--- config.mk ---
export PLATFORM = asap7
export DESIGN_NAME = idli_nibble_ser_m
export DESIGN_NICKNAME = d
export VERILOG_FILES = /design/src/rtl/idli_nibble_ser_m.sv
export SDC_FILE = /design/constraint.sdc
export NUM_CORES = 1
export LEC_CHECK = 0
export ABC_CLOCK_PERIOD_IN_PS = 160
export CORE_MARGIN = 1
export CORE_UTILIZATION = 57
export CORNER = BC
export DETAILED_ROUTE_END_ITERATION = 8
export DONT_BUFFER_PORTS = 1
export PLACE_DENSITY = 0.78
export SYNTH_ARGS = -nofsm -noshare
export SYNTH_HDL_FRONTEND = slang
export SYNTH_SLANG_ARGS = --single-unit
export TNS_END_PERCENT = 10
--- constraint.sdc ---
# times in ps, capacitances in fF
create_clock -name i_dcd_gck -period 160 [get_ports i_dcd_gck]
set_input_delay 8 -clock i_dcd_gck [delete_from_list [all_inputs] [get_ports i_dcd_gck]]
set_output_delay 8 -clock i_dcd_gck [all_outputs]
set_load 5 [all_outputs]
--- src/rtl/idli_nibble_ser_m.sv ---
// Serializes 16-bit decode words into four MSB-first nibbles with a one-entry
// pending buffer so that back-to-back words stream without bubbles.
module idli_nibble_ser_m (
    input  logic        i_dcd_gck,
    input  logic        i_dcd_rst_n,
    input  logic [15:0] i_dcd_word,
    input  logic        i_dcd_word_vld,
    output logic        o_dcd_word_rdy,
    input  logic        i_dcd_hold,
    input  logic        i_dcd_flush,
    output logic [3:0]  o_dcd_enc,
    output logic        o_dcd_enc_vld,
    output logic [1:0]  o_dcd_cycle,
    output logic        o_dcd_idle
);

    typedef enum logic {
        ST_IDLE = 1'b0,
        ST_BUSY = 1'b1
    } state_t;

    state_t      state_r;
    state_t      next_state_s;
    logic [15:0] cur_r;
    logic [15:0] cur_nxt_s;
    logic [1:0]  cnt_r;
    logic [1:0]  cnt_nxt_s;
    logic [15:0] pend_r;
    logic [15:0] pend_nxt_s;
    logic        pend_vld_r;
    logic        pend_vld_nxt_s;

    logic        busy_s;
    logic        boundary_s;
    logic        accept_s;
    logic        start_s;
    logic [15:0] load_s;

    assign busy_s     = (state_r == ST_BUSY);
    assign boundary_s = !busy_s || (cnt_r == 2'd3);
    assign accept_s   = i_dcd_word_vld && !pend_vld_r && !i_dcd_flush;
    // A pending word always has priority over the word on the input bus.
    assign start_s    = boundary_s && !i_dcd_hold && !i_dcd_flush && (pend_vld_r || accept_s);
    assign load_s     = pend_vld_r ? pend_r : i_dcd_word;

    // State register and datapath flops.
    always_ff @(posedge i_dcd_gck or negedge i_dcd_rst_n) begin
        if (!i_dcd_rst_n) begin
            state_r    <= ST_IDLE;
            cur_r      <= 16'h0000;
            cnt_r      <= 2'd0;
            pend_r     <= 16'h0000;
            pend_vld_r <= 1'b0;
        end else begin
            state_r    <= next_state_s;
            cur_r      <= cur_nxt_s;
            cnt_r      <= cnt_nxt_s;
            pend_r     <= pend_nxt_s;
            pend_vld_r <= pend_vld_nxt_s;
        end
    end

    // Next-state logic for the shifter and its nibble counter.
    always_comb begin
        next_state_s = state_r;
        cur_nxt_s    = cur_r;
        cnt_nxt_s    = cnt_r;
        case (state_r)
            ST_BUSY: begin
                if (cnt_r != 2'd3) begin
                    cur_nxt_s = {cur_r[11:0], 4'h0};
                    cnt_nxt_s = cnt_r + 2'd1;
                end else if (start_s) begin
                    cur_nxt_s = load_s;
                    cnt_nxt_s = 2'd0;
                end else begin
                    // Shift the last nibble out so the idle bus reads zero.
                    cur_nxt_s    = {cur_r[11:0], 4'h0};
                    cnt_nxt_s    = 2'd0;
                    next_state_s = ST_IDLE;
                end
            end
            ST_IDLE: begin
                if (start_s) begin
                    cur_nxt_s    = load_s;
                    cnt_nxt_s    = 2'd0;
                    next_state_s = ST_BUSY;
                end else begin
                    cnt_nxt_s = 2'd0;
                end
            end
            default: begin
                next_state_s = ST_IDLE;
                cur_nxt_s    = 16'h0000;
                cnt_nxt_s    = 2'd0;
            end
        endcase
    end

    // Pending-buffer control: flush wins, then drain on start, then capture.
    always_comb begin
        pend_nxt_s     = pend_r;
        pend_vld_nxt_s = pend_vld_r;
        if (i_dcd_flush) begin
            pend_vld_nxt_s = 1'b0;
        end else if (start_s && pend_vld_r) begin
            pend_vld_nxt_s = 1'b0;
        end else if (accept_s && !start_s) begin
            pend_nxt_s     = i_dcd_word;
            pend_vld_nxt_s = 1'b1;
        end else begin
            pend_vld_nxt_s = pend_vld_r;
        end
    end

    assign o_dcd_enc      = cur_r[15:12];
    assign o_dcd_enc_vld  = busy_s;
    assign o_dcd_cycle    = cnt_r;
    assign o_dcd_word_rdy = !pend_vld_r;
    assign o_dcd_idle     = !busy_s && !pend_vld_r;

endmodule
==> reports/results.ini, run 1 <==
[final_layout]
n_antenna_cell = 0
nets = 344
area_delta_synth_final_pct = 28.3
final_core_util_pct = 76.2
final_layout_size_suffix_gt1_share_pct = 38.3

[pwr]
p_leak_nw = 20.3
p_total_mw = 1.35
peakVddDrop_uv = 7010
powerDensity_mw_per_mm2 = 32500

[critical_path]
worstSetupPathType = register to register
cp_common_cell = BUFx6f
cpMaxStageDelayCell = DFFASRHQNx1
worstPathMaxFanout = 9
crit_chain = BUFx6f -> BUFx6f -> BUFx6f -> NAND2x1 -> AO221x1 -> OAI21x1 -> AO221x1
critPathCaptureType = register
critPathLaunchType = register
max_stage_delay_ps = 51
required_ps = 186
cp.arrival_ps = 198
cp_top_family = compound AO/OA/AOI/OAI gates
path_buf_inv = 3

[clock_tree]
cts-root-buf = BUFx2
cts_tree = built
insertion_delay_ps = 38
clockBufferDepth = 2
clk_pin_slew_ps = 25
cts_max_level = 2
clkSinkCount = 36
cts_made_buffers = 5

[timing]
setup_viol = 27
fin_worst_skew_ps = 2.90
tightest_slew_ps = 110
maxSlewHeadroom_pct = 65.7
grt_setup_unrepaired = yes
finalHoldViolCount = 0
fmax_mhz = 5830
holdWs_ps = 0.319
fin_crit_sh_pct = 107
min_period_ps = 171
fin_ws_ps = -11.5
timing.final.max_slew_violations = 0

[global_route]
grt_max_degree = 37
grt_pass1_vias = 2381
grt_remaining_overflow = 0
grt_pass1_wl_um = 1100
grt.total_usage_pct = 9.62

[yosys]
synth_top_cell_area_share_pct = 42.3
synth_comb_area_leader = compound AO/OA/AOI/OAI gates
yosys_register_bits = 36
synth_compound_area_share_pct = 28.6
synth_xor_area_share_pct = 0.497
yosysTopAreaCell = DFFASRHQNx1
synth-main-ff-cell = DFFASRHQNx1
yosys-top-cells-count = DFFASRHQNx1 (36), NAND2x1 (30), AO221x1 (26)
synth_cells = 219
syn_avg_cell_area_um2 = 0.147
synth_fa_ha_area_share_pct = 0
syn_area_um2 = 32.3
synthDistinctLibCells = 25
synth_warnings = 1
synth_area_leaders = DFFASRHQNx1 (42%), AO221x1 (12%), NAND2x1 (8.1%), OAI22x1 (7.7%), OAI21x1 (4.3%)
synth.most_common_cell = DFFASRHQNx1
ys_seq_area_share_pct = 42.3
synthArstFlopShare_pct = 100
synthSimpleGateAreaFrac_pct = 18.1

[floorplan]
die_y_um = 9.53
pin_count = 30
coreArea_um2 = 54.3
fp-row-count = 27
die-width_um = 9.53
start_util_pct = 59.4
dieArea_um2 = 90.8

[drt]
detail-route-antenna-nets = 0
wl_per_cell_um = 1.72
dr.pass1.iters = 4
drc = 0
drt-m2-wl_um = 211
drt_iter0_markers = 63
route.vias.total = 2438
routed_wl_um = 651
viasPerCell = 6.45
wl_m4_um = 75
route.m3.wl_um = 340
routed.top_layer = M5

[hold_path]
hold_class = primary input to register

[outcome]
violations = negative setup slack
status = finished, violations left

[place]
gp_congestion = 0.509
io_buffer_count = 0
hpwl_um = 423

[job]
cap_violations = 0

## stage by stage
stage / instance area, um^2 / setup slack (ps) / TNS [ps] / instances
5_1_grt: 41.4 / -15.4 / -303 / 378
4_1_cts: 41.1 / -9.99 / -201 / 376
3_5_place_dp: 35.6 / -6.41 / -80.7 / 308
2_1_floorplan: 33.9 / -26.2 / -652 / 254
6_report: 41.4 / -11.5 / -157 / 378
3_3_place_gp: 35.6 / -4.57 / -42.5 / 308
## layout make-up
class,count,area (um^2)
well taps,54,1.57
tie cells,36,1.57
clock buffers,8,0.685
repair buffers,86,7.60
fillers,247,12.9
multi-input cells,136,15.3
flip-flops and latches,36,13.6
inverters,22,1.02
## state kept, by name, indices dropped and copies added, names as in the netlist
signal	flops
o_dcd_enc_vld	1
pend_vld_r	1
cur_r	16
o_dcd_cycle	2
pend_r	16
## repair_timing
item | in CTS | in global routing
resized for setup | 8 | 2
pin swaps | 15 | 0
setup buffers | 4 | 1
endpoints found under the setup margin | 32 | 34
endpoints found under the hold margin | 57 | 1
gates cloned | 2 | 0
hold buffers | 54 | 1
## worst min-delay path, cell delays in order
cell and delay, ps:
NAND2x1 4, AO221x1 20, OAI21x1 6, AO221x1 16
## cell usage in the layout (no fill, tap or decap), drive strengths merged
cell	count
OA22	1
NAND2	30
AOI21	3
AOI211	1
OAI22	17
BUF	94
AND2	5
OR2	17
NOR2	14
AO221	26
XOR2	1
OAI21	12
AO32	2
AO21	4
DFFASRHQN	36
TIEHI	36
OA21	3
INV	22
## layer usage
metal	vias to the layer above	global-route usage [%]
M1	925	-
M4	28	2.89
M5	0	2.54
M2	1320	20.6
M7	-	0
M6	0	0
M3	165	20.6
## path summary, 6_finish.rpt
path | end | depth (start not counted) | startpoint | slack [ps]
worst max-delay path | cur_r[14]$_DFFE_PN0P_ | 7 | pend_vld_r$_DFFE_PN0P_ | -11
max in group asynchronous | cur_r[1]$_DFFE_PN0P_ | 2 | i_dcd_rst_n | 139
worst min-delay path | cur_r[13]$_DFFE_PN0P_ | 4 | i_dcd_word[13] | 0.3
min in group asynchronous | cur_r[15]$_DFFE_PN0P_ | 2 | i_dcd_rst_n | 0.6
worst min register to register | pend_r[14]$_DFFE_PN0P_ | 1 | pend_r[14]$_DFFE_PN0P_ | 37
worst max register to register | cur_r[14]$_DFFE_PN0P_ | 7 | pend_vld_r$_DFFE_PN0P_ | -11
## logic make-up (layout without fill, tap and decap cells)
family / after synthesis / after routing
compound gates: 69 / 69
xor+xnor: 1 / 1
buf+inv: 46 / 116
flops: 36 / 36
other cells: 1 / 36
simple gates: 66 / 66
## power by group
group,switching [mW],internal (mW)
registers,0.0828,0.429
clock network,0.110,0.0859
logic,0.341,0.299
total,0.534,0.814
No activity file was read; power rests on OpenSTA's default activity.
==> inputs of run 2 (changes only) <==
Settings changed: ABC_AREA from default to 1.
==> reports/results.ini, run 2 <==
[critical_path]
critPathLaunchType = register
cpMaxStageDelayCell = DFFASRHQNx1
max_stage_delay_ps = 49  ; -2 ps
cp.arrival_ps = 193  ; -5 ps
cp-startpoint = pend_vld_r$_DFFE_PN0P_
critPathCaptureType = register
worstPathMaxFanout = 16  ; +7
cp_top_family = buffers and inverters
path_buf_inv = 3  ; unchanged
worstSetupPathType = register to register
crit_chain = BUFx3 -> BUFx3 -> BUFx12f -> NOR2x1 -> AO21x1 -> AOI21x1 -> AOI21x1
r2r_start = pend_vld_r$_DFFE_PN0P_
required_ps = 185  ; about the same

[yosys]
syn_avg_cell_area_um2 = 0.133  ; -9.9%
synth_area_leaders = DFFASRHQNx1 (44%), AOI21x1 (9.5%), AO21x1 (9.1%), NOR2x1 (8.6%), OAI21x1 (6.8%)
synth_top_cell_area_share_pct = 44.5  ; +2.2 points
ys_seq_area_share_pct = 44.5  ; +2.2 points
yosys_register_bits = 36  ; unchanged
synthDistinctLibCells = 19  ; -24%
synth-main-ff-cell = DFFASRHQNx1
yosys-top-cells-count = INVx1 (38), DFFASRHQNx1 (36), AO21x1 (32)
synth_warnings = 1  ; unchanged
synth.most_common_cell = INVx1
syn_area_um2 = 30.7  ; -5.0%
yosysTopAreaCell = DFFASRHQNx1
synthArstFlopShare_pct = 100  ; unchanged
synth_cells = 231  ; +5.5%

[drt]
routed_wl_um = 628  ; -3.5%
drt_iter0_markers = 64  ; +1.6%
drc = 0  ; unchanged
viasPerCell = 5.93  ; -8.1%
detail-route-antenna-nets = 0  ; unchanged
wl_per_cell_um = 1.62  ; -5.8%
dr.pass1.iters = 3  ; -1
route.vias.total = 2295  ; -5.9%

[pwr]
comb_power_share_pct = 53.9  ; +6.4 points
peakVddDrop_uv = 9450  ; +35%
p_total_mw = 1.70  ; +26%
switching_share_pct = 44.2  ; +4.6 points
power_switching_mw = 0.752  ; +41%
p_seq_share_pct = 34.0  ; -4.0 points
power_frac_clock_pct = 12.2  ; -2.3 points
powerDensity_mw_per_mm2 = 42900  ; +32%
p_leak_nw = 17.9  ; -12%
p_int_mw = 0.949  ; +17%

[final_layout]
nets = 356  ; +3.5%
area_delta_synth_final_pct = 29.3
final_common_cell = BUFx2
n_antenna_cell = 0  ; unchanged
final_cell_mix = BUFx2 (63), INVx1 (37), DFFASRHQNx1 (36), TIEHIx1 (36), AO21x1 (32)
final_layout_size_suffix_gt1_share_pct = 29.9  ; -8.4 points

[outcome]
status = finished, violations left
violations = negative setup slack

[timing]
fmax_mhz = 5970  ; +2.4%
fin_worst_skew_ps = 2.68  ; -0.226 ps
timing.final.max_slew_violations = 0  ; unchanged
maxSlewHeadroom_pct = 65.0  ; -0.79 points
tightest_slew_ps = 112  ; +2.52 ps
min_period_ps = 167  ; -4.03 ps
setup_viol = 29  ; +7.4%
fin_ws_ps = -7.42  ; +4.03 ps
fin_crit_sh_pct = 105  ; -2.5 points
grt_setup_unrepaired = yes
holdWs_ps = 0.801  ; +0.482 ps
finalHoldViolCount = 0  ; unchanged

[global_route]
grt.total_usage_pct = 9.34  ; -0.28 points
grt_remaining_overflow = 0  ; unchanged
grt_max_degree = 37  ; unchanged
grt_pass1_wl_um = 1030  ; -6.2%
grt_pass1_vias = 2243  ; -5.8%

[place]
io_buffer_count = 0  ; unchanged
hpwl_um = 360  ; -15%
gp_congestion = 0.509  ; about the same

[hold_path]
hold_class = primary input to async pin

[floorplan]
die-width_um = 9.34  ; -2.0%
dieArea_um2 = 87.2  ; -3.9%
die_y_um = 9.34  ; -2.0%
fp-row-count = 26  ; -3.7%
start_util_pct = 60.0  ; +0.52 points
pin_count = 30  ; unchanged
coreArea_um2 = 51.2  ; -5.8%

[clock_tree]
insertion_delay_ps = 38  ; about the same
clockBufferDepth = 2  ; unchanged
cts-root-buf = BUFx2
cts_tree = built
cts_made_buffers = 5  ; unchanged
clk_pin_slew_ps = 23  ; about the same
clkSinkCount = 36  ; unchanged
cts_max_level = 2  ; unchanged

[job]
cap_violations = 0  ; unchanged

==> run 2: changes by cell type after synthesis, moves of 3 or more <==
cell | before | now
OAI22x1 | 17 | 4
BUFx2 | 13 | 10
INVx1 | 20 | 38
NOR2x1 | 14 | 30
OAI21x1 | 12 | 18
NAND2x1 | 30 | 19
AOI21x1 | 3 | 25
AO221x1 | 26 | 0
AO21x1 | 3 | 32
AND2x2 | 5 | 2
OR2x2 | 16 | 0
==> run 2: layer usage <==
layer | vias up | track usage (%) | wire length (um)
M4 | 29 | 2.95 | 63
M3 | 161 | 21.6 | 350
M5 | 0 | 2.74 | 22
M7 | - | 0 | 0
M2 | 1216 | 17.8 | 192
M6 | 0 | 0 | 0
M1 | 889 | - | -
==> run 2: final cells by class <==
class	count	area (um^2)
clock buffers	7	0.714
multi-input cells	135	13.6
repair buffers	77	6.56
well taps	52	1.52
fillers	212	11.5
repair inverters	2	0.131
tie cells	36	1.57
inverters	42	1.97
flip-flops and latches	36	13.6
==> run 2: final timing paths <==
kind / endpoint / slack (ps) / cells after the start
hold / removal: cur_r[7]$_DFFE_PN0P_ / 0.8 / 2
setup / recovery: cur_r[11]$_DFFE_PN0P_ / -7 / 7
min in group i_dcd_gck: pend_r[11]$_DFFE_PN0P_ / 2 / 5
max in group asynchronous: cur_r[4]$_DFFE_PN0P_ / 139 / 2
hold reg to reg: cur_r[0]$_DFFE_PN0P_ / 40 / 1
setup reg to reg: cur_r[11]$_DFFE_PN0P_ / -7 / 7
==> run 2: stage by stage <==
stage / instance area (um^2) / setup WS [ps] / TNS, ps / utilization [%] / std cells
6_report: 39.7 / -7.42 / -139 / 77.5 / 387
5_1_grt: 39.7 / -11.5 / -238 / 77.5 / 387
4_1_cts: 39.6 / -5.33 / -79.5 / 77.3 / 386
3_5_place_dp: 33.6 / -7.82 / -85.7 / 65.6 / 314
3_3_place_gp: 33.6 / -5.12 / -67.5 / 65.6 / 314
2_1_floorplan: 32.2 / -29.9 / -791 / - / 266
==> run 2: cells by family after synthesis <==
group	share of synthesized area, %
AOI/OAI and AO/OA	28.0
buffers and inverters	11.6
DFF	44.5
and+or+nand+nor	15.8
other	0.143
==> run 2: worst register-to-register path, stage by stage (launching register included) <==
cell and delay (ps):
DFFASRHQNx1 49, BUFx3 20, BUFx3 17, BUFx12f 18, NOR2x1 14, AO21x1 16, AOI21x1 11, AOI21x1 10
==> run 2: what timing repair did <==
action | CTS | global route
pin swaps | 6 | 8
resized for setup | 10 | 3
endpoints found under the setup margin | 30 | 32
hold buffers | 57 | 1
setup buffers | 4 | 0
cloned | 4 | 0
hold endpoints to repair | 70 | 2
==> run 2: power by group through the flow <==
| stage | sequential (mW) | clock, mW | combinational [mW] |
|---|---|---|---|
| 2_1_floorplan | 0.584 | 0 | 0.761 |
| 3_3_place_gp | 0.585 | 0 | 0.809 |
| 5_1_grt | 0.584 | 0.218 | 0.954 |
| 4_1_cts | 0.577 | 0.207 | 0.909 |
| 6_report | 0.578 | 0.207 | 0.916 |
| 3_5_place_dp | 0.588 | 0 | 0.815 |
==> inputs of run 3 (changes only) <==
Settings changed: CORE_UTILIZATION 57 to 40, PLACE_DENSITY 0.78 to default.
==> reports/results.ini, run 3 (synthesized netlist as in run 2, its figures left out) <==
[pwr]
peakVddDrop_uv = 7790  ; -18%
power_switching_mw = 0.772  ; +2.6%
p_leak_nw = 19.0  ; +6.3%
p_seq_share_pct = 32.5  ; -1.5 points
p_int_mw = 1.02  ; +7.3%
switching_share_pct = 43.1  ; -1.1 points
power_frac_clock_pct = 15.2  ; +3.0 points
powerDensity_mw_per_mm2 = 43100  ; +0.48%
comb_power_share_pct = 52.3  ; -1.6 points

[timing]
holdWs_ps = 1.24  ; +0.440 ps
fin_worst_skew_ps = 3.55  ; +0.873 ps
fmax_mhz = 5850  ; -2.1%
min_period_ps = 171  ; +3.59 ps
fin_ws_ps = -11.0  ; -3.59 ps
finalHoldViolCount = 0  ; unchanged
timing.final.max_slew_violations = 0  ; unchanged
grt_setup_unrepaired = yes
tightest_slew_ps = 123  ; +10.8 ps
fin_crit_sh_pct = 107  ; +2.2 points
maxSlewHeadroom_pct = 61.6  ; -3.4 points
setup_viol = 32  ; +10%

[floorplan]
die-width_um = 10.8  ; +15%
coreArea_um2 = 75.1  ; +47%
fp-row-count = 32  ; +23%
start_util_pct = 40.9  ; -19 points
pin_count = 30  ; unchanged
die_y_um = 10.8  ; +15%
dieArea_um2 = 116  ; +33%

[critical_path]
max_stage_delay_ps = 49  ; about the same
critPathCaptureType = register
path_buf_inv = 2  ; -1
cpMaxStageDelayCell = DFFASRHQNx1
required_ps = 186  ; about the same
worstPathMaxFanout = 6  ; -10
crit_chain = BUFx3 -> AOI21x1 -> NAND2x2 -> OAI21x1 -> BUFx3 -> AOI21x1 -> AOI21x1
rrSetupSlack_ps = -11  ; -4 ps
cp_top_family = compound AO/OA/AOI/OAI gates
critPathLaunchType = register
cp_common_cell = AOI21x1
cp.arrival_ps = 197  ; +4 ps
worstSetupPathType = register to register

[drt]
route.m3.wl_um = 307  ; -12%
wl_m4_um = 38  ; -40%
wl_per_cell_um = 1.49  ; -8.2%
drt-m2-wl_um = 235  ; +22%
dr.pass1.iters = 3  ; unchanged
routed_wl_um = 612  ; -2.5%
detail-route-antenna-nets = 0  ; unchanged
drc = 0  ; unchanged
drt_iter0_markers = 18  ; -72%
viasPerCell = 5.63  ; -5.1%
route.vias.total = 2314  ; +0.83%

[final_layout]
nets = 367  ; +3.1%
final_common_cell = BUFx2
area_delta_synth_final_pct = 35.4
final_core_util_pct = 55.3  ; -22 points
final_cell_mix = BUFx2 (72), INVx1 (38), DFFASRHQNx1 (36), TIEHIx1 (36), AO21x1 (32)
final_layout_size_suffix_gt1_share_pct = 34.0  ; +4.2 points
n_antenna_cell = 0  ; unchanged

[clock_tree]
cts_max_level = 2  ; unchanged
clk_pin_slew_ps = 26  ; +3 ps
cts_made_buffers = 5  ; unchanged
cts-root-buf = BUFx2
cts_tree = built
insertion_delay_ps = 39  ; about the same
clkSinkCount = 36  ; unchanged
clockBufferDepth = 2  ; unchanged

[place]
gp_congestion = 0.516  ; +1.3%
io_buffer_count = 0  ; unchanged
hpwl_um = 374  ; +3.8%

[global_route]
grt_max_degree = 37  ; unchanged
grt.total_usage_pct = 6.84  ; -2.5 points
grt_remaining_overflow = 0  ; unchanged
grt_pass1_wl_um = 999  ; -2.9%
grt_pass1_vias = 2264  ; +0.94%

[outcome]
status = finished, violations left
violations = negative setup slack

[job]
cap_violations = 0  ; unchanged

[hold_path]
hold_class = primary input to register

run 3: cell count changes in the layout (fill, tap and decap cells not counted), sizes merged:
cell  previous run  this run
BUF             84        96
run 3: worst reg2reg max path, stage delays in order, from the launching register on:
cell	delay [ps]
DFFASRHQNx1	49
BUFx3	17
AOI21x1	14
NAND2x2	12
OAI21x1	20
BUFx3	25
AOI21x1	11
AOI21x1	9
run 3: per-stage QoR:
step / power, mW / cell area, um^2 / TNS, ps / instances / worst slack [ps]
CTS: 1.76 / 40.5 / -103 / 404 / -5.93
global placement: 1.38 / 33.7 / -67.2 / 324 / -6.31
detailed placement: 1.38 / 33.7 / -107 / 324 / -10.1
floorplan: 1.35 / 32.2 / -791 / 266 / -29.9
finish: 1.79 / 41.6 / -188 / 411 / -11.0
global route: 1.86 / 41.6 / -378 / 411 / -17.9
run 3: path summary, 6_finish.rpt:
check	to	startpoint	cells after the start
min in group asynchronous	pend_vld_r$_DFFE_PN0P_	i_dcd_rst_n	3
max reg2reg	cur_r[11]$_DFFE_PN0P_	pend_vld_r$_DFFE_PN0P_	7
max in group asynchronous	cur_r[13]$_DFFE_PN0P_	i_dcd_rst_n	3
min	pend_r[1]$_DFFE_PN0P_	i_dcd_word[1]	5
min reg2reg	cur_r[1]$_DFFE_PN0P_	cur_r[1]$_DFFE_PN0P_	1
max	cur_r[11]$_DFFE_PN0P_	pend_vld_r$_DFFE_PN0P_	7
run 3: repair_timing:
action | CTS | global route
endpoints found under the setup margin | 32 | 33
gates resized for setup | 16 | 9
hold endpoints to repair | 70 | 8
hold buffers | 63 | 4
pin swaps | 6 | 8
cloned | 4 | 1
setup buffers | 5 | 2
run 3: layout make-up:
class                           count  area (um^2)
Timing Repair inverter              2        0.160
Inverter                           42         1.97
Timing Repair Buffer               88         7.36
Fill cell                         413         33.5
Tap cell                           64         1.87
Multi-Input combinational cell    135         14.0
Sequential cell                    36         13.6
Tie cell                           36         1.57
Clock buffer                        8         1.01
run 3: power groups by stage:
stage / registers, mW / logic [mW] / clock network, mW
detailed placement: 0.586 / 0.796 / 0
floorplan: 0.584 / 0.761 / 0
global placement: 0.584 / 0.794 / 0
global route: 0.589 / 0.983 / 0.284
CTS: 0.576 / 0.911 / 0.276
finish: 0.582 / 0.937 / 0.271
run 3: per-layer routing:
layer | vias up | part of all wire, % | track usage [%]
M7 | - | 0 | 0
M6 | 0 | 0 | 0
M5 | 0 | 4.9 | 2.35
M4 | 26 | 6.2 | 1.87
M3 | 108 | 50 | 13.9
M2 | 1268 | 38 | 15.3
M1 | 912 | - | -
